Note: the PDK is modified. The flow below ran on ASAP7 with modified .lib files, in which the cells' delays, pin capacitances and power were randomly rescaled. The results are therefore not those of the original ASAP7. The other PDK files (.lef, .gds, wire RC) are unchanged.

## src/rtl/square_wave_meter.sv

```systemverilog
// Measures the high and low interval lengths of an asynchronous square wave in
// ticks of TICK_DIV clocks, reporting each completed high-then-low period.
module square_wave_meter #(
  parameter int unsigned TICK_DIV = 10,
  parameter int unsigned CW       = 8
) (
  input  logic          clk,
  input  logic          reset,
  input  logic          en,
  input  logic          in,
  output logic [CW-1:0] on_ticks,
  output logic [CW-1:0] off_ticks,
  output logic          valid,
  output logic          overflow,
  output logic          timeout
);

  localparam int unsigned   PW       = $clog2(TICK_DIV);
  localparam logic [PW-1:0] PRE_LAST = PW'(TICK_DIV - 1);
  localparam logic [CW-1:0] TICK_MAX = '1;

  typedef enum logic [1:0] {
    IDLE      = 2'd0,
    MEAS_HIGH = 2'd1,
    MEAS_LOW  = 2'd2
  } state_t;

  state_t        state;
  logic          sync1, in_s, in_d;
  logic [2:0]    fill;
  logic          rise, fall, edge_seen;
  logic [PW-1:0] pre, pre_nx;
  logic [CW-1:0] tick, tick_nx;
  logic [CW-1:0] hi_cap;
  logic          hi_ovf, have_hi;

  // Input synchronizer and edge-detect delay; runs regardless of en.
  always_ff @(posedge clk or posedge reset) begin
    if (reset) begin
      sync1 <= 1'b0;
      in_s  <= 1'b0;
      in_d  <= 1'b0;
      fill  <= '0;
    end else begin
      sync1 <= in;
      in_s  <= sync1;
      in_d  <= in_s;
      fill  <= {fill[1:0], 1'b1};
    end
  end

  // Chain contents straight after reset are not real samples of in; edges
  // are only trusted once in_d holds a genuine sample.
  assign rise      = fill[2] & in_s & ~in_d;
  assign fall      = fill[2] & ~in_s & in_d;
  assign edge_seen = rise | fall;

  always_comb begin
    pre_nx  = pre + PW'(1);
    tick_nx = tick;
    if (pre == PRE_LAST) begin
      pre_nx  = '0;
      tick_nx = (tick == TICK_MAX) ? tick : tick + CW'(1);
    end
  end

  always_ff @(posedge clk or posedge reset) begin
    if (reset) begin
      state     <= IDLE;
      pre       <= '0;
      tick      <= '0;
      hi_cap    <= '0;
      hi_ovf    <= 1'b0;
      have_hi   <= 1'b0;
      on_ticks  <= '0;
      off_ticks <= '0;
      valid     <= 1'b0;
      overflow  <= 1'b0;
      timeout   <= 1'b0;
    end else begin
      valid <= 1'b0;
      if (!en) begin
        state   <= IDLE;
        have_hi <= 1'b0;
        pre     <= '0;
        tick    <= '0;
        timeout <= 1'b0;
      end else begin
        // The edge cycle itself is clock 1 of the new level.
        if (edge_seen) begin
          pre     <= PW'(1);
          tick    <= '0;
          timeout <= 1'b0;
        end else if (state == IDLE) begin
          pre     <= '0;
          tick    <= '0;
          timeout <= 1'b0;
        end else begin
          pre     <= pre_nx;
          tick    <= tick_nx;
          timeout <= (tick_nx == TICK_MAX);
        end

        case (state)
          IDLE: begin
            if (rise)      state <= MEAS_HIGH;
            else if (fall) state <= MEAS_LOW;
          end
          MEAS_HIGH: begin
            if (fall) begin
              hi_cap  <= tick;
              hi_ovf  <= (tick == TICK_MAX);
              have_hi <= 1'b1;
              state   <= MEAS_LOW;
            end
          end
          MEAS_LOW: begin
            if (rise) begin
              if (have_hi) begin
                on_ticks  <= hi_cap;
                off_ticks <= tick;
                overflow  <= hi_ovf | (tick == TICK_MAX);
                valid     <= 1'b1;
              end
              state <= MEAS_HIGH;
            end
          end
          default: state <= IDLE;
        endcase
      end
    end
  end

endmodule

```

## config.mk

```make
export PLATFORM = asap7
export DESIGN_NAME = square_wave_meter
export DESIGN_NICKNAME = d
export VERILOG_FILES = /design/src/rtl/square_wave_meter.sv
export SDC_FILE = /design/constraint.sdc
export NUM_CORES = 1
export LEC_CHECK = 0
export BUFFER_PORTS_ARGS = -buffer_cell BUFx2_ASAP7_75t_R
export CAP_MARGIN = 15
export CORE_ASPECT_RATIO = 1.2
export CORE_UTILIZATION = 50
export CORNER = TC
export CTS_BUF_LIST = BUFx4_ASAP7_75t_R BUFx8_ASAP7_75t_R BUFx16f_ASAP7_75t_R
export DETAILED_ROUTE_END_ITERATION = 12
export MAX_ROUTING_LAYER = M5
export PLACE_DENSITY = 0.78
export SLEW_MARGIN = 30
export SYNTH_ARGS = -nofsm -noshare
export SYNTH_HDL_FRONTEND = slang
export SYNTH_SLANG_ARGS = --single-unit
export TC_NLDM_LIB_FILES = /design/modified/asap7sc7p5t_AO_RVT_TT_nldm_211120.lib /design/modified/asap7sc7p5t_INVBUF_RVT_TT_nldm_220122.lib /design/modified/asap7sc7p5t_OA_RVT_TT_nldm_211120.lib /design/modified/asap7sc7p5t_SIMPLE_RVT_TT_nldm_211120.lib /design/modified/asap7sc7p5t_SEQ_RVT_TT_nldm_220123.lib
```

## constraint.sdc

```tcl
# times in ps, capacitances in fF
create_clock -name clk -period 210 [get_ports clk]
set_input_delay 31.5 -clock clk [delete_from_list [all_inputs] [get_ports clk]]
set_output_delay 31.5 -clock clk [all_outputs]
set_load 2 [all_outputs]
```

## asap7_excerpts/config.mk

```make
# Some lines of asap7/config.mk
# A value set with ?= is a default, which the design's own settings replace.
export DONT_USE_CELLS          = *x1p*_ASAP7* *xp*_ASAP7*
export DONT_USE_CELLS          += SDF* ICG*
export MIN_ROUTING_LAYER       ?= M2
export MIN_CLK_ROUTING_LAYER   ?= M4
export MAX_ROUTING_LAYER       ?= M7
```

## asap7_excerpts/tech.lef

```lef
# Some lines of asap7/lef/asap7_tech_1x_201209.lef
LAYER M2
  TYPE ROUTING ;
  DIRECTION HORIZONTAL ;
  WIDTH 0.018 ;
  PITCH 0.045 0.036 ;
END M2
LAYER M3
  TYPE ROUTING ;
  DIRECTION VERTICAL ;
  PITCH 0.036 ;
  WIDTH 0.018 ;
END M3
LAYER M4
  TYPE ROUTING ;
  DIRECTION HORIZONTAL ;
  PITCH 0.048 ;
  WIDTH 0.024 ;
END M4
LAYER M5
  TYPE ROUTING ;
  DIRECTION VERTICAL ;
  PITCH 0.048 ;
  WIDTH 0.024 ;
END M5
LAYER M6
  TYPE ROUTING ;
  DIRECTION HORIZONTAL ;
  PITCH 0.064 ;
  WIDTH 0.032 ;
END M6
LAYER M7
  TYPE ROUTING ;
  DIRECTION VERTICAL ;
  PITCH 0.064 ;
  WIDTH 0.032 ;
  TYPE ROUTING ;
  DIRECTION VERTICAL ;
END M7
# Some lines of asap7/lef/asap7sc7p5t_28_R_1x_220121a.lef
SITE asap7sc7p5t
  CLASS CORE ;
  SIZE 0.054 BY 0.270 ;
END asap7sc7p5t
```

## asap7_excerpts/setRC.tcl

```tcl
# Some lines of asap7/setRC.tcl
# Resistance in kohm and capacitance in fF, per um of wire. Final timing uses extracted values instead.
set_layer_rc -layer M2 -resistance 4.62311E-02 -capacitance 1.84542E-01
set_layer_rc -layer M3 -resistance 3.63251E-02 -capacitance 1.53955E-01
set_layer_rc -layer M4 -resistance 2.03083E-02 -capacitance 1.89434E-01
set_layer_rc -layer M5 -resistance 1.93005E-02 -capacitance 1.71593E-01
set_layer_rc -layer M6 -resistance 1.18619E-02 -capacitance 1.76146E-01
set_layer_rc -layer M7 -resistance 1.25311E-02 -capacitance 1.47030E-01
set_wire_rc -signal -resistance 3.23151E-02 -capacitance 1.73323E-01
set_wire_rc -clock -resistance 5.13971E-02 -capacitance 1.44549E-01
```

## asap7_excerpts/modified/cells.lib

```liberty
/* modified .lib: these are not the original PDK's values */
/* Excerpt of the modified library that the flow read. Cells: for some kinds of gate, the type with
   the most total area after synthesis. It also covers part of the worst setup path after layout.
   Delay tables are given for some arcs of that path, cut to the rows and columns near its slews and
   loads. Where several tables fit an arc's edges, the slowest sets its delay; tables that set no
   delay on this path are left out. The other tables are samples, cut to their first index points.
   Units and nominal conditions, the same in each file, are given once. Everything else is left out.
   */
/* /design/modified/asap7sc7p5t_AO_RVT_TT_nldm_211120.lib (modified) */
library (asap7sc7p5t_AO_RVT_TT_nldm_211120) {
  delay_model : table_lookup;
  capacitive_load_unit (1,ff);
  leakage_power_unit : "1pW";
  time_unit : "1ps";
  voltage_unit : "1V";
  nom_voltage : 0.7;
  lu_table_template (delay_template_7x7_x1) {
    variable_1 : input_net_transition;
    variable_2 : total_output_net_capacitance;
  }
  cell (AOI21x1_ASAP7_75t_R) {
    area : 0.11664;
    leakage_power () {
      value : 55.862;
    }
    pin (Y) {
      direction : output;
      function : "(!A1 * !B) + (!A2 * !B)";
      timing () {
        related_pin : "A1";
        timing_sense : negative_unate;
        timing_type : combinational;
        cell_rise (delay_template_7x7_x1) {
          index_1 ("5, 10");
          index_2 ("0.36, 0.72");
          values ( \
            "6.66143, 7.9072", \
            "7.67823, 8.91219" \
          );
        }
      }
    }
    pin (A1) {
      direction : input;
      capacitance : 1.07914;
    }
    pin (A2) {
      direction : input;
      capacitance : 0.93439;
    }
    pin (B) {
      direction : input;
      capacitance : 1.10034;
    }
  }
}
/* /design/modified/asap7sc7p5t_INVBUF_RVT_TT_nldm_220122.lib (modified) */
library (asap7sc7p5t_INVBUF_RVT_TT_nldm_211120) {
  lu_table_template (delay_template_7x7_x1) {
    variable_1 : input_net_transition;
    variable_2 : total_output_net_capacitance;
  }
  cell (BUFx2_ASAP7_75t_R) {
    area : 0.0729;
    leakage_power () {
      value : 62.756;
    }
    pin (Y) {
      direction : output;
      function : "A";
      timing () {
        related_pin : "A";
        timing_sense : positive_unate;
        timing_type : combinational;
        cell_rise (delay_template_7x7_x1) {
          index_1 ("5, 10, 20");
          index_2 ("1.44, 2.88");
          values ( \
            "10.6262, 12.7067", \
            "11.7417, 13.7784", \
            "13.7688, 15.8193" \
          );
        }
      }
    }
    pin (A) {
      direction : input;
      capacitance : 0.550307;
    }
  }
  cell (INVx1_ASAP7_75t_R) {
    area : 0.04374;
    leakage_power () {
      value : 24.5562;
    }
    pin (Y) {
      direction : output;
      function : "!A";
      timing () {
        related_pin : "A";
        timing_sense : negative_unate;
        timing_type : combinational;
        cell_rise (delay_template_7x7_x1) {
          index_1 ("5, 10, 20");
          index_2 ("0.72, 1.44");
          values ( \
            "4.90408, 6.98729", \
            "6.17655, 8.24729", \
            "8.23117, 10.8407" \
          );
        }
      }
    }
    pin (A) {
      direction : input;
      capacitance : 0.681921;
    }
  }
}
/* /design/modified/asap7sc7p5t_OA_RVT_TT_nldm_211120.lib (modified) */
library (asap7sc7p5t_OA_RVT_TT_nldm_211120) {
  lu_table_template (delay_template_7x7_x1) {
    variable_1 : input_net_transition;
    variable_2 : total_output_net_capacitance;
  }
  power_lut_template (power_template_7x7_x1) {
    variable_1 : input_transition_time;
    variable_2 : total_output_net_capacitance;
  }
  cell (OA21x2_ASAP7_75t_R) {
    area : 0.10206;
    leakage_power () {
      value : 71.1288;
    }
    pin (Y) {
      direction : output;
      function : "(A1 * B) + (A2 * B)";
      timing () {
        related_pin : "A1";
        timing_sense : positive_unate;
        timing_type : combinational;
        cell_rise (delay_template_7x7_x1) {
          index_1 ("5, 10");
          index_2 ("1.44, 2.88, 5.76");
          values ( \
            "21.6659, 25.4541, 32.029", \
            "23.2281, 27.0137, 33.5805" \
          );
        }
      }
      internal_power () {
        related_pin : "B";
        when : "(!A1 * A2)";
        rise_power (power_template_7x7_x1) {
          index_1 ("5, 10, 20");
          index_2 ("1.44, 2.88");
          values ( \
            "0.193944, 0.203316", \
            "0.189809, 0.198899", \
            "0.185137, 0.189345" \
          );
        }
      }
    }
    pin (A1) {
      direction : input;
      capacitance : 0.576871;
    }
    pin (A2) {
      direction : input;
      capacitance : 0.608287;
    }
    pin (B) {
      direction : input;
      capacitance : 0.59556;
    }
  }
}
/* /design/modified/asap7sc7p5t_SIMPLE_RVT_TT_nldm_211120.lib (modified) */
library (asap7sc7p5t_SIMPLE_RVT_TT_nldm_211120) {
  lu_table_template (delay_template_7x7_x1) {
    variable_1 : input_net_transition;
    variable_2 : total_output_net_capacitance;
  }
  power_lut_template (power_template_7x7_x1) {
    variable_1 : input_transition_time;
    variable_2 : total_output_net_capacitance;
  }
  cell (AND2x2_ASAP7_75t_R) {
    area : 0.08748;
    leakage_power () {
      value : 71.8973;
    }
    pin (Y) {
      direction : output;
      function : "(A * B)";
    }
    pin (A) {
      direction : input;
      capacitance : 0.550992;
    }
    pin (B) {
      direction : input;
      capacitance : 0.600007;
    }
  }
  cell (AND4x2_ASAP7_75t_R) {
    area : 0.11664;
    pin (Y) {
      direction : output;
      function : "(A * B * C * D)";
      timing () {
        related_pin : "A";
        timing_sense : positive_unate;
        timing_type : combinational;
        cell_rise (delay_template_7x7_x1) {
          index_1 ("5, 10, 20");
          index_2 ("1.44, 2.88, 5.76");
          values ( \
            "18.6852, 21.3632, 25.7521", \
            "19.2579, 21.9705, 26.3438", \
            "20.7146, 23.4202, 27.7887" \
          );
        }
      }
    }
    pin (A) {
      direction : input;
      capacitance : 0.677276;
    }
    pin (B) {
      direction : input;
      capacitance : 0.628317;
    }
    pin (C) {
      direction : input;
      capacitance : 0.625499;
    }
    pin (D) {
      direction : input;
      capacitance : 0.64503;
    }
  }
  cell (NAND2x1_ASAP7_75t_R) {
    area : 0.08748;
    leakage_power () {
      value : 57.4784;
    }
    pin (Y) {
      direction : output;
      function : "(!A) + (!B)";
      timing () {
        related_pin : "A";
        timing_sense : negative_unate;
        timing_type : combinational;
        cell_rise (delay_template_7x7_x1) {
          index_1 ("5, 10");
          index_2 ("0.72, 1.44");
          values ( \
            "8.61299, 11.0733", \
            "10.0368, 12.5778" \
          );
        }
      }
      internal_power () {
        related_pin : "B";
        rise_power (power_template_7x7_x1) {
          index_1 ("5, 10");
          index_2 ("0.72, 1.44");
          values ( \
            "0.252064, 0.26209", \
            "0.242147, 0.250003" \
          );
        }
      }
    }
    pin (A) {
      direction : input;
      capacitance : 0.910968;
    }
    pin (B) {
      direction : input;
      capacitance : 0.911105;
    }
  }
  cell (NOR2x1_ASAP7_75t_R) {
    area : 0.08748;
    leakage_power () {
      value : 35.287;
    }
    pin (Y) {
      direction : output;
      function : "(!A * !B)";
      timing () {
        related_pin : "A";
        timing_sense : negative_unate;
        timing_type : combinational;
        cell_rise (delay_template_7x7_x1) {
          index_1 ("5, 10");
          index_2 ("0.72, 1.44, 2.88");
          values ( \
            "6.64724, 8.65669, 12.6153", \
            "7.72415, 9.74946, 13.7287" \
          );
        }
      }
    }
    pin (A) {
      direction : input;
      capacitance : 0.811102;
    }
    pin (B) {
      direction : input;
      capacitance : 0.823916;
    }
  }
  cell (OR3x1_ASAP7_75t_R) {
    area : 0.08748;
    leakage_power () {
      value : 37.5389;
    }
    pin (Y) {
      direction : output;
      function : "(A) + (B) + (C)";
      timing () {
        related_pin : "C";
        timing_sense : positive_unate;
        timing_type : combinational;
        cell_fall (delay_template_7x7_x1) {
          index_1 ("20, 40, 80");
          index_2 ("0.72, 1.44, 2.88");
          values ( \
            "27.423, 30.5838, 35.7983", \
            "30.6684, 33.8603, 39.1109", \
            "35.3153, 38.6428, 44.0758" \
          );
        }
      }
    }
    pin (A) {
      direction : input;
      capacitance : 0.697981;
    }
    pin (B) {
      direction : input;
      capacitance : 0.652613;
    }
    pin (C) {
      direction : input;
      capacitance : 0.652951;
    }
  }
  cell (TIEHIx1_ASAP7_75t_R) {
    area : 0.04374;
    leakage_power () {
      value : 0.350733;
    }
    pin (H) {
      direction : output;
      function : "1";
    }
  }
  cell (XOR2x2_ASAP7_75t_R) {
    area : 0.16038;
    leakage_power () {
      value : 98.1109;
    }
    pin (Y) {
      direction : output;
      function : "(A * !B) + (!A * B)";
      timing () {
        related_pin : "A";
        timing_sense : negative_unate;
        timing_type : combinational;
        when : "B";
        cell_rise (delay_template_7x7_x1) {
          index_1 ("10, 20");
          index_2 ("1.44, 2.88");
          values ( \
            "28.3904, 31.5865", \
            "31.1254, 34.2875" \
          );
        }
      }
    }
    pin (A) {
      direction : input;
      capacitance : 0.884004;
    }
    pin (B) {
      direction : input;
      capacitance : 0.93315;
    }
  }
}
/* /design/modified/asap7sc7p5t_SEQ_RVT_TT_nldm_220123.lib (modified) */
library (asap7sc7p5t_SEQ_RVT_TT_nldm_220123) {
  lu_table_template (delay_template_7x7) {
    variable_1 : input_net_transition;
    variable_2 : total_output_net_capacitance;
  }
  power_lut_template (passive_power_template_7x1) {
    variable_1 : input_transition_time;
  }
  cell (DFFASRHQNx1_ASAP7_75t_R) {
    area : 0.37908;
    leakage_power () {
      value : 152.934;
    }
    pin (QN) {
      direction : output;
      function : "IQN";
      timing () {
        related_pin : "CLK";
        timing_sense : non_unate;
        timing_type : rising_edge;
        cell_fall (delay_template_7x7) {
          index_1 ("10, 20, 40");
          index_2 ("1.44, 2.88");
          values ( \
            "34.7176, 39.9883", \
            "36.6658, 41.9376", \
            "39.9515, 45.2249" \
          );
        }
      }
    }
    pin (CLK) {
      direction : input;
      capacitance : 0.472157;
      internal_power () {
        when : "(!D * !RESETN * !SETN * !QN)";
        rise_power (passive_power_template_7x1) {
          index_1 ("5, 10");
          values ( \
            "0.432563, 0.427855" \
          );
        }
      }
    }
    pin (D) {
      direction : input;
      capacitance : 0.572913;
    }
    pin (RESETN) {
      direction : input;
      capacitance : 0.754586;
    }
    pin (SETN) {
      direction : input;
      capacitance : 1.10104;
    }
    ff (IQN,IQNN) {
      clear : "!SETN";
      clocked_on : "CLK";
      next_state : "!D";
      preset : "!RESETN";
    }
  }
}
```

(results with the modified .lib)
# The excerpt's cells in the synthesized netlist
synth_cells_by_type:
  columns: ["lib_cell", "n", "area_um2"]
  rows:
  - ["DFFASRHQNx1", 49, 18.575]
  - ["NAND2x1", 23, 2.012]
  - ["OA21x2", 19, 1.939]
  - ["INVx1", 36, 1.575]
  - ["AND2x2", 17, 1.487]
  - ["AOI21x1", 8, 0.933]
  - ["BUFx2", 8, 0.583]
  - ["OR3x1", 6, 0.525]
  - ["XOR2x2", 3, 0.481]
  - ["NOR2x1", 5, 0.437]
  - ["AND4x2", 1, 0.117]
  - ["TIEHIx1", 1, 0.044]
  - ["other types (14)", 36, 3.791]
  - ["all cells", 212, 32.499]

# Worst setup path after layout, arc by arc
# Extracted parasitics: loads include the wires, and delays are computed at the effective capacitance, not at the whole load.
layout_launch:
  path_type: "register to register"
  launch_clock_arrival_ps: 34.9
layout_path_arcs:
  columns: ["lib_cell", "arc", "edges", "wire_delay_in_ps", "in_slew_ps", "fanout", "load_cap_fF", "arc_delay_ps", "t_out_ps"]
  rows:
  - ["DFFASRHQNx1", "CLK -> QN", "rise -> fall", 0.0, 17.0, 2, 1.79, 37.3, 72.2]
  - ["OR4x1", "C -> Y", "fall -> fall", 0.1, 17.8, 4, 3.51, 45.2, 117.6]
  - ["OR3x1", "C -> Y", "fall -> fall", 0.5, 30.1, 2, 1.63, 32.9, 150.9]
  - ["OR3x1", "B -> Y", "fall -> fall", 0.1, 16.3, 2, 1.91, 31.2, 182.3]
  - ["XOR2x2", "A -> Y", "fall -> rise", 0.2, 18.1, 2, 1.51, 30.7, 213.2]
  - ["AND4x2", "A -> Y", "rise -> rise", 0.1, 11.1, 1, 0.75, 18.1, 231.4]
layout_path_end:
  arrival_ps: 231.5
  t_required_ps: 235.9
  setup_slack_ps: 4.4

(results with the modified .lib)
==> flow_results.org <==
** Routing
- Dividing the detail-routed wire length by the instance count gives 1.372 um.
- After detailed routing, the number of vias per cell comes to 5.719.
- The first detailed-routing pass ran for 2 iterations.
- DRC violations left :: 0
- The routed design has 494 um of wire.
- Routed Antenna Nets :: 0
- Number of DRC markers after the initial detailed-route iteration :: 49
- Overall via count from detail_route :: 2059

** Power and ir drop
- For this design the static power due to leakage is 13.31 nW.
- Switch Pwr :: 0.1377 mW
- Cell internal power was estimated by the tool at 0.5360 mW.
- Clock share of power :: 32.7%
- In this run, the combinational gates consume 10.3% of the power.
- IR analysis of the VDD net gives a maximum drop of 0.007064 V.
- Of the total power, registers draw 57.0%.
- In this run switching power makes up 20.44% of total power.
- Dividing total power by cell area gives a power density of 16960 nW/um^2.

** Synthesis
- The biggest area contributor in the post-synthesis netlist is DFFASRHQNx1.
- Syn. warnings :: 1
- Summed over its instances, the top area cell type makes up 57.16% of the synthesized netlist area.
- By area the synthesized netlist is led by DFFASRHQNx1, NAND2x1, OA21x2, INVx1, AND2x2.
- Of the synthesized area, sequential elements account for 57.16%.
- Post-Synthesis Cells :: 212
- The netlist uses 26 different library cells.
- In this run the mean area of a mapped cell was 0.1533 um^2.
- After synthesis the netlist holds a flip-flop and latch count of 49.
- Summed instance area of the synthesized netlist :: 32.50 um^2

** Die
- Row Count :: 32
- The initial utilization of the core area, before any placement, comes to 51.60%.
- The floorplan step set the die width to 9.359 um.
- The core region is 62.99 um^2.
- The die covers 101.4 um^2.
- During I/O placement, the number of pins put on the boundary was 23.
- Die span in y :: 10.83 um

** Timing
- In this run the tightest slew margin relative to its limit is 68.90%.
- Clock skew on the completed layout was measured at 2.665 ps.
- Min Clock Period, post-route :: 205.6 ps
- Derived from the worst setup path, the maximum achievable clock frequency is 4864 MHz.
- Setup repair after global routing left no endpoint under its margin.
- Share of the cycle needed by the critical path after routing :: 97.89%
- Number of pins with negative max-slew slack in the final report :: 0
- At the pin with the least slew margin, the transition time is 99.52 ps.
- Count of endpoints failing setup in the final report :: 0
- The tightest hold path in the finished design has a slack of 6.378 ps.
- Hold violation total from the final report :: 0

** Worst hold path
- For hold timing, the worst endpoint is sync1.
- Worst hold path startpoint :: in
- Depth of the worst hold-timing path :: 2
- Worst min-delay path class :: in -> reg

** Clock tree
- TritonCTS sink count :: 49
- Source-to-sink clock delay at the later pin of the worst-skew pair :: 36 ps
- Setup repair bufs after CTS :: 0
- After clock tree synthesis, the repair step resized 0 gates.
- Clock tree from TritonCTS :: built
- After clock tree synthesis, the clock-pin slew on the worst setup and hold paths is 18 ps.
- Root Buffer :: BUFx4
- In this run the deepest clock path goes through 2 buffers.
- Counting the buffers created by CTS gives 5.
- CTS H-tree lvls :: 2

** Critical path
- The critical path in this run is classified as reg -> reg.
- The worst setup path is captured at a flop.
- Worst reg2reg startpoint :: tick[2]
- Worst Path Max Fanout :: 4
- The number of cells on the worst reg-to-reg path is 5.
- In this run the register-to-register setup slack is 4 ps.
- Startpoint type of the worst setup path :: flop
- In this run the critical register-to-register path is captured at timeout.
- Data arrives at the worst endpoint at 231 ps.
- Worst EP required :: 236 ps

** Global routing
- First-pass GRT wire length :: 836 um
- Vias in the first global route :: 1924
- The total overflow left after global routing is 0.
- Pin count of the biggest net entering global routing :: 35
- Total global routing track utilization :: 8.174%

** Layout
- For this run, the number of standard cells in the final layout without fillers is 360.
- Synth-to-Final Area Change :: 22.21%
- Measured on the finished design, the core utilization comes to 63.06%.
- The repair_antennas step left the layout with diodes totalling 0.
- The library cell used most frequently in the layout, excluding fill and tap cells, is TIEHIx1.
- The post-route netlist has 31.08% of its cells at a drive strength greater than 1.
- Most frequent cells in the layout :: TIEHIx1, DFFASRHQNx1, INVx1, NAND2x1, BUFx2
- Nets :: 299

** Flow run
- Max-cap violations in this run came to 0.

** Run status
- The run finished with clean final reports.

** Placement
- Detailed Place HPWL :: 373.2 um
- Routability-driven placement finished with a final weighted congestion of 0.5128.
- Number of placed cells counting well taps :: 351
- Input and output buffers added on the ports amount to 22.
## kinds of logic (layout without fill, tap and decap cells)
group,after synthesis,in the layout,share of synthesized area (%)
compound gates,40,40,13.14
xor+xnor,5,5,2.467
buf+inv,46,81,7.268
flops,49,49,57.16
other cells,1,50,0.1346
simple gates,71,71,19.83
## Yosys cell counts, drive strengths merged
cell type   n
AO32        2
OAI21       3
AND3        6
AO21        5
OR5         3
OR4         5
XNOR2       2
AOI21       8
NOR2        5
AND5        1
INV        37
BUF         9
OA211       2
OAI22       1
AND2       17
DFFASRHQN  49
NAND2      23
TIEHI       1
AND4        2
OA21       19
XOR2        3
OR2         3
OR3         6
## worst max-delay path, cell delays in order (launching register included)
cell and delay, ps:
DFFASRHQNx1 37, OR4x1 45, OR3x1 33, OR3x1 31, XOR2x2 31, AND4x2 18
## worst max-delay path by stage
stage                     startpoint       to  slack, ps  cells past startpoint
after floorplan              tick[3]  timeout         -1                      5
after global placement       tick[3]  timeout         14                      5
after detailed placement     tick[2]  timeout          9                      5
after CTS                    tick[2]  timeout          6                      5
after global routing         tick[2]  timeout          4                      5
final                        tick[2]  timeout          4                      5
## final cells by class
cell class / count / area, um^2
Fill cell: 339 / 23.27
Sequential cell: 49 / 18.57
Multi-Input combinational cell: 116 / 11.52
Timing Repair Buffer: 36 / 2.989
Tie cell: 50 / 2.187
Tap cell: 64 / 1.866
Inverter: 37 / 1.633
Clock buffer: 6 / 0.8311
Clock inverter: 2 / 0.1166
## repair_timing
action	CTS	global route
endpoints found under the setup margin	0	0
hold buffers	1	0
hold endpoints to repair	1	0
## registers in the layout, indices dropped and copies added, names as in the netlist
register / cells
fill: 3
have_hi: 1
hi_cap: 8
hi_ovf: 1
in_d: 1
in_s: 1
off_ticks: 8
on_ticks: 8
overflow: 1
pre: 4
state: 2
sync1: 1
tick: 8
timeout: 1
valid: 1
## power by group through the flow
stage | Clock (mW) | Combinational, mW | Sequential [mW]
2_1_floorplan | 0 | 0.0535 | 0.391
3_3_place_gp | 0 | 0.0678 | 0.393
3_5_place_dp | 0 | 0.0687 | 0.393
4_1_cts | 0.222 | 0.0695 | 0.385
5_1_grt | 0.229 | 0.0731 | 0.386
6_report | 0.220 | 0.0693 | 0.384
## per-layer routing
metal | global-route usage, % | wire [um] | vias to the layer above
M3 | 14.59 | 279 | 113
M2 | 11.71 | 159 | 1138
M7 | - | 0 | -
M5 | 2.083 | 12 | 0
M6 | - | 0 | 0
M4 | 1.812 | 41 | 19
M1 | - | - | 789
## per-stage QoR
step                area, um^2  TNS (ps)  power, mW  setup WS, ps
global placement         38.70         0     0.4604         13.87
floorplan                34.64    -1.132     0.4447        -1.132
finish                   39.72         0     0.6737         4.428
CTS                      39.72         0     0.6759         6.036
detailed placement       38.70         0     0.4617         9.372
global route             39.72         0     0.6877         3.529
Note: power is estimated with default switching activity, not from simulation.
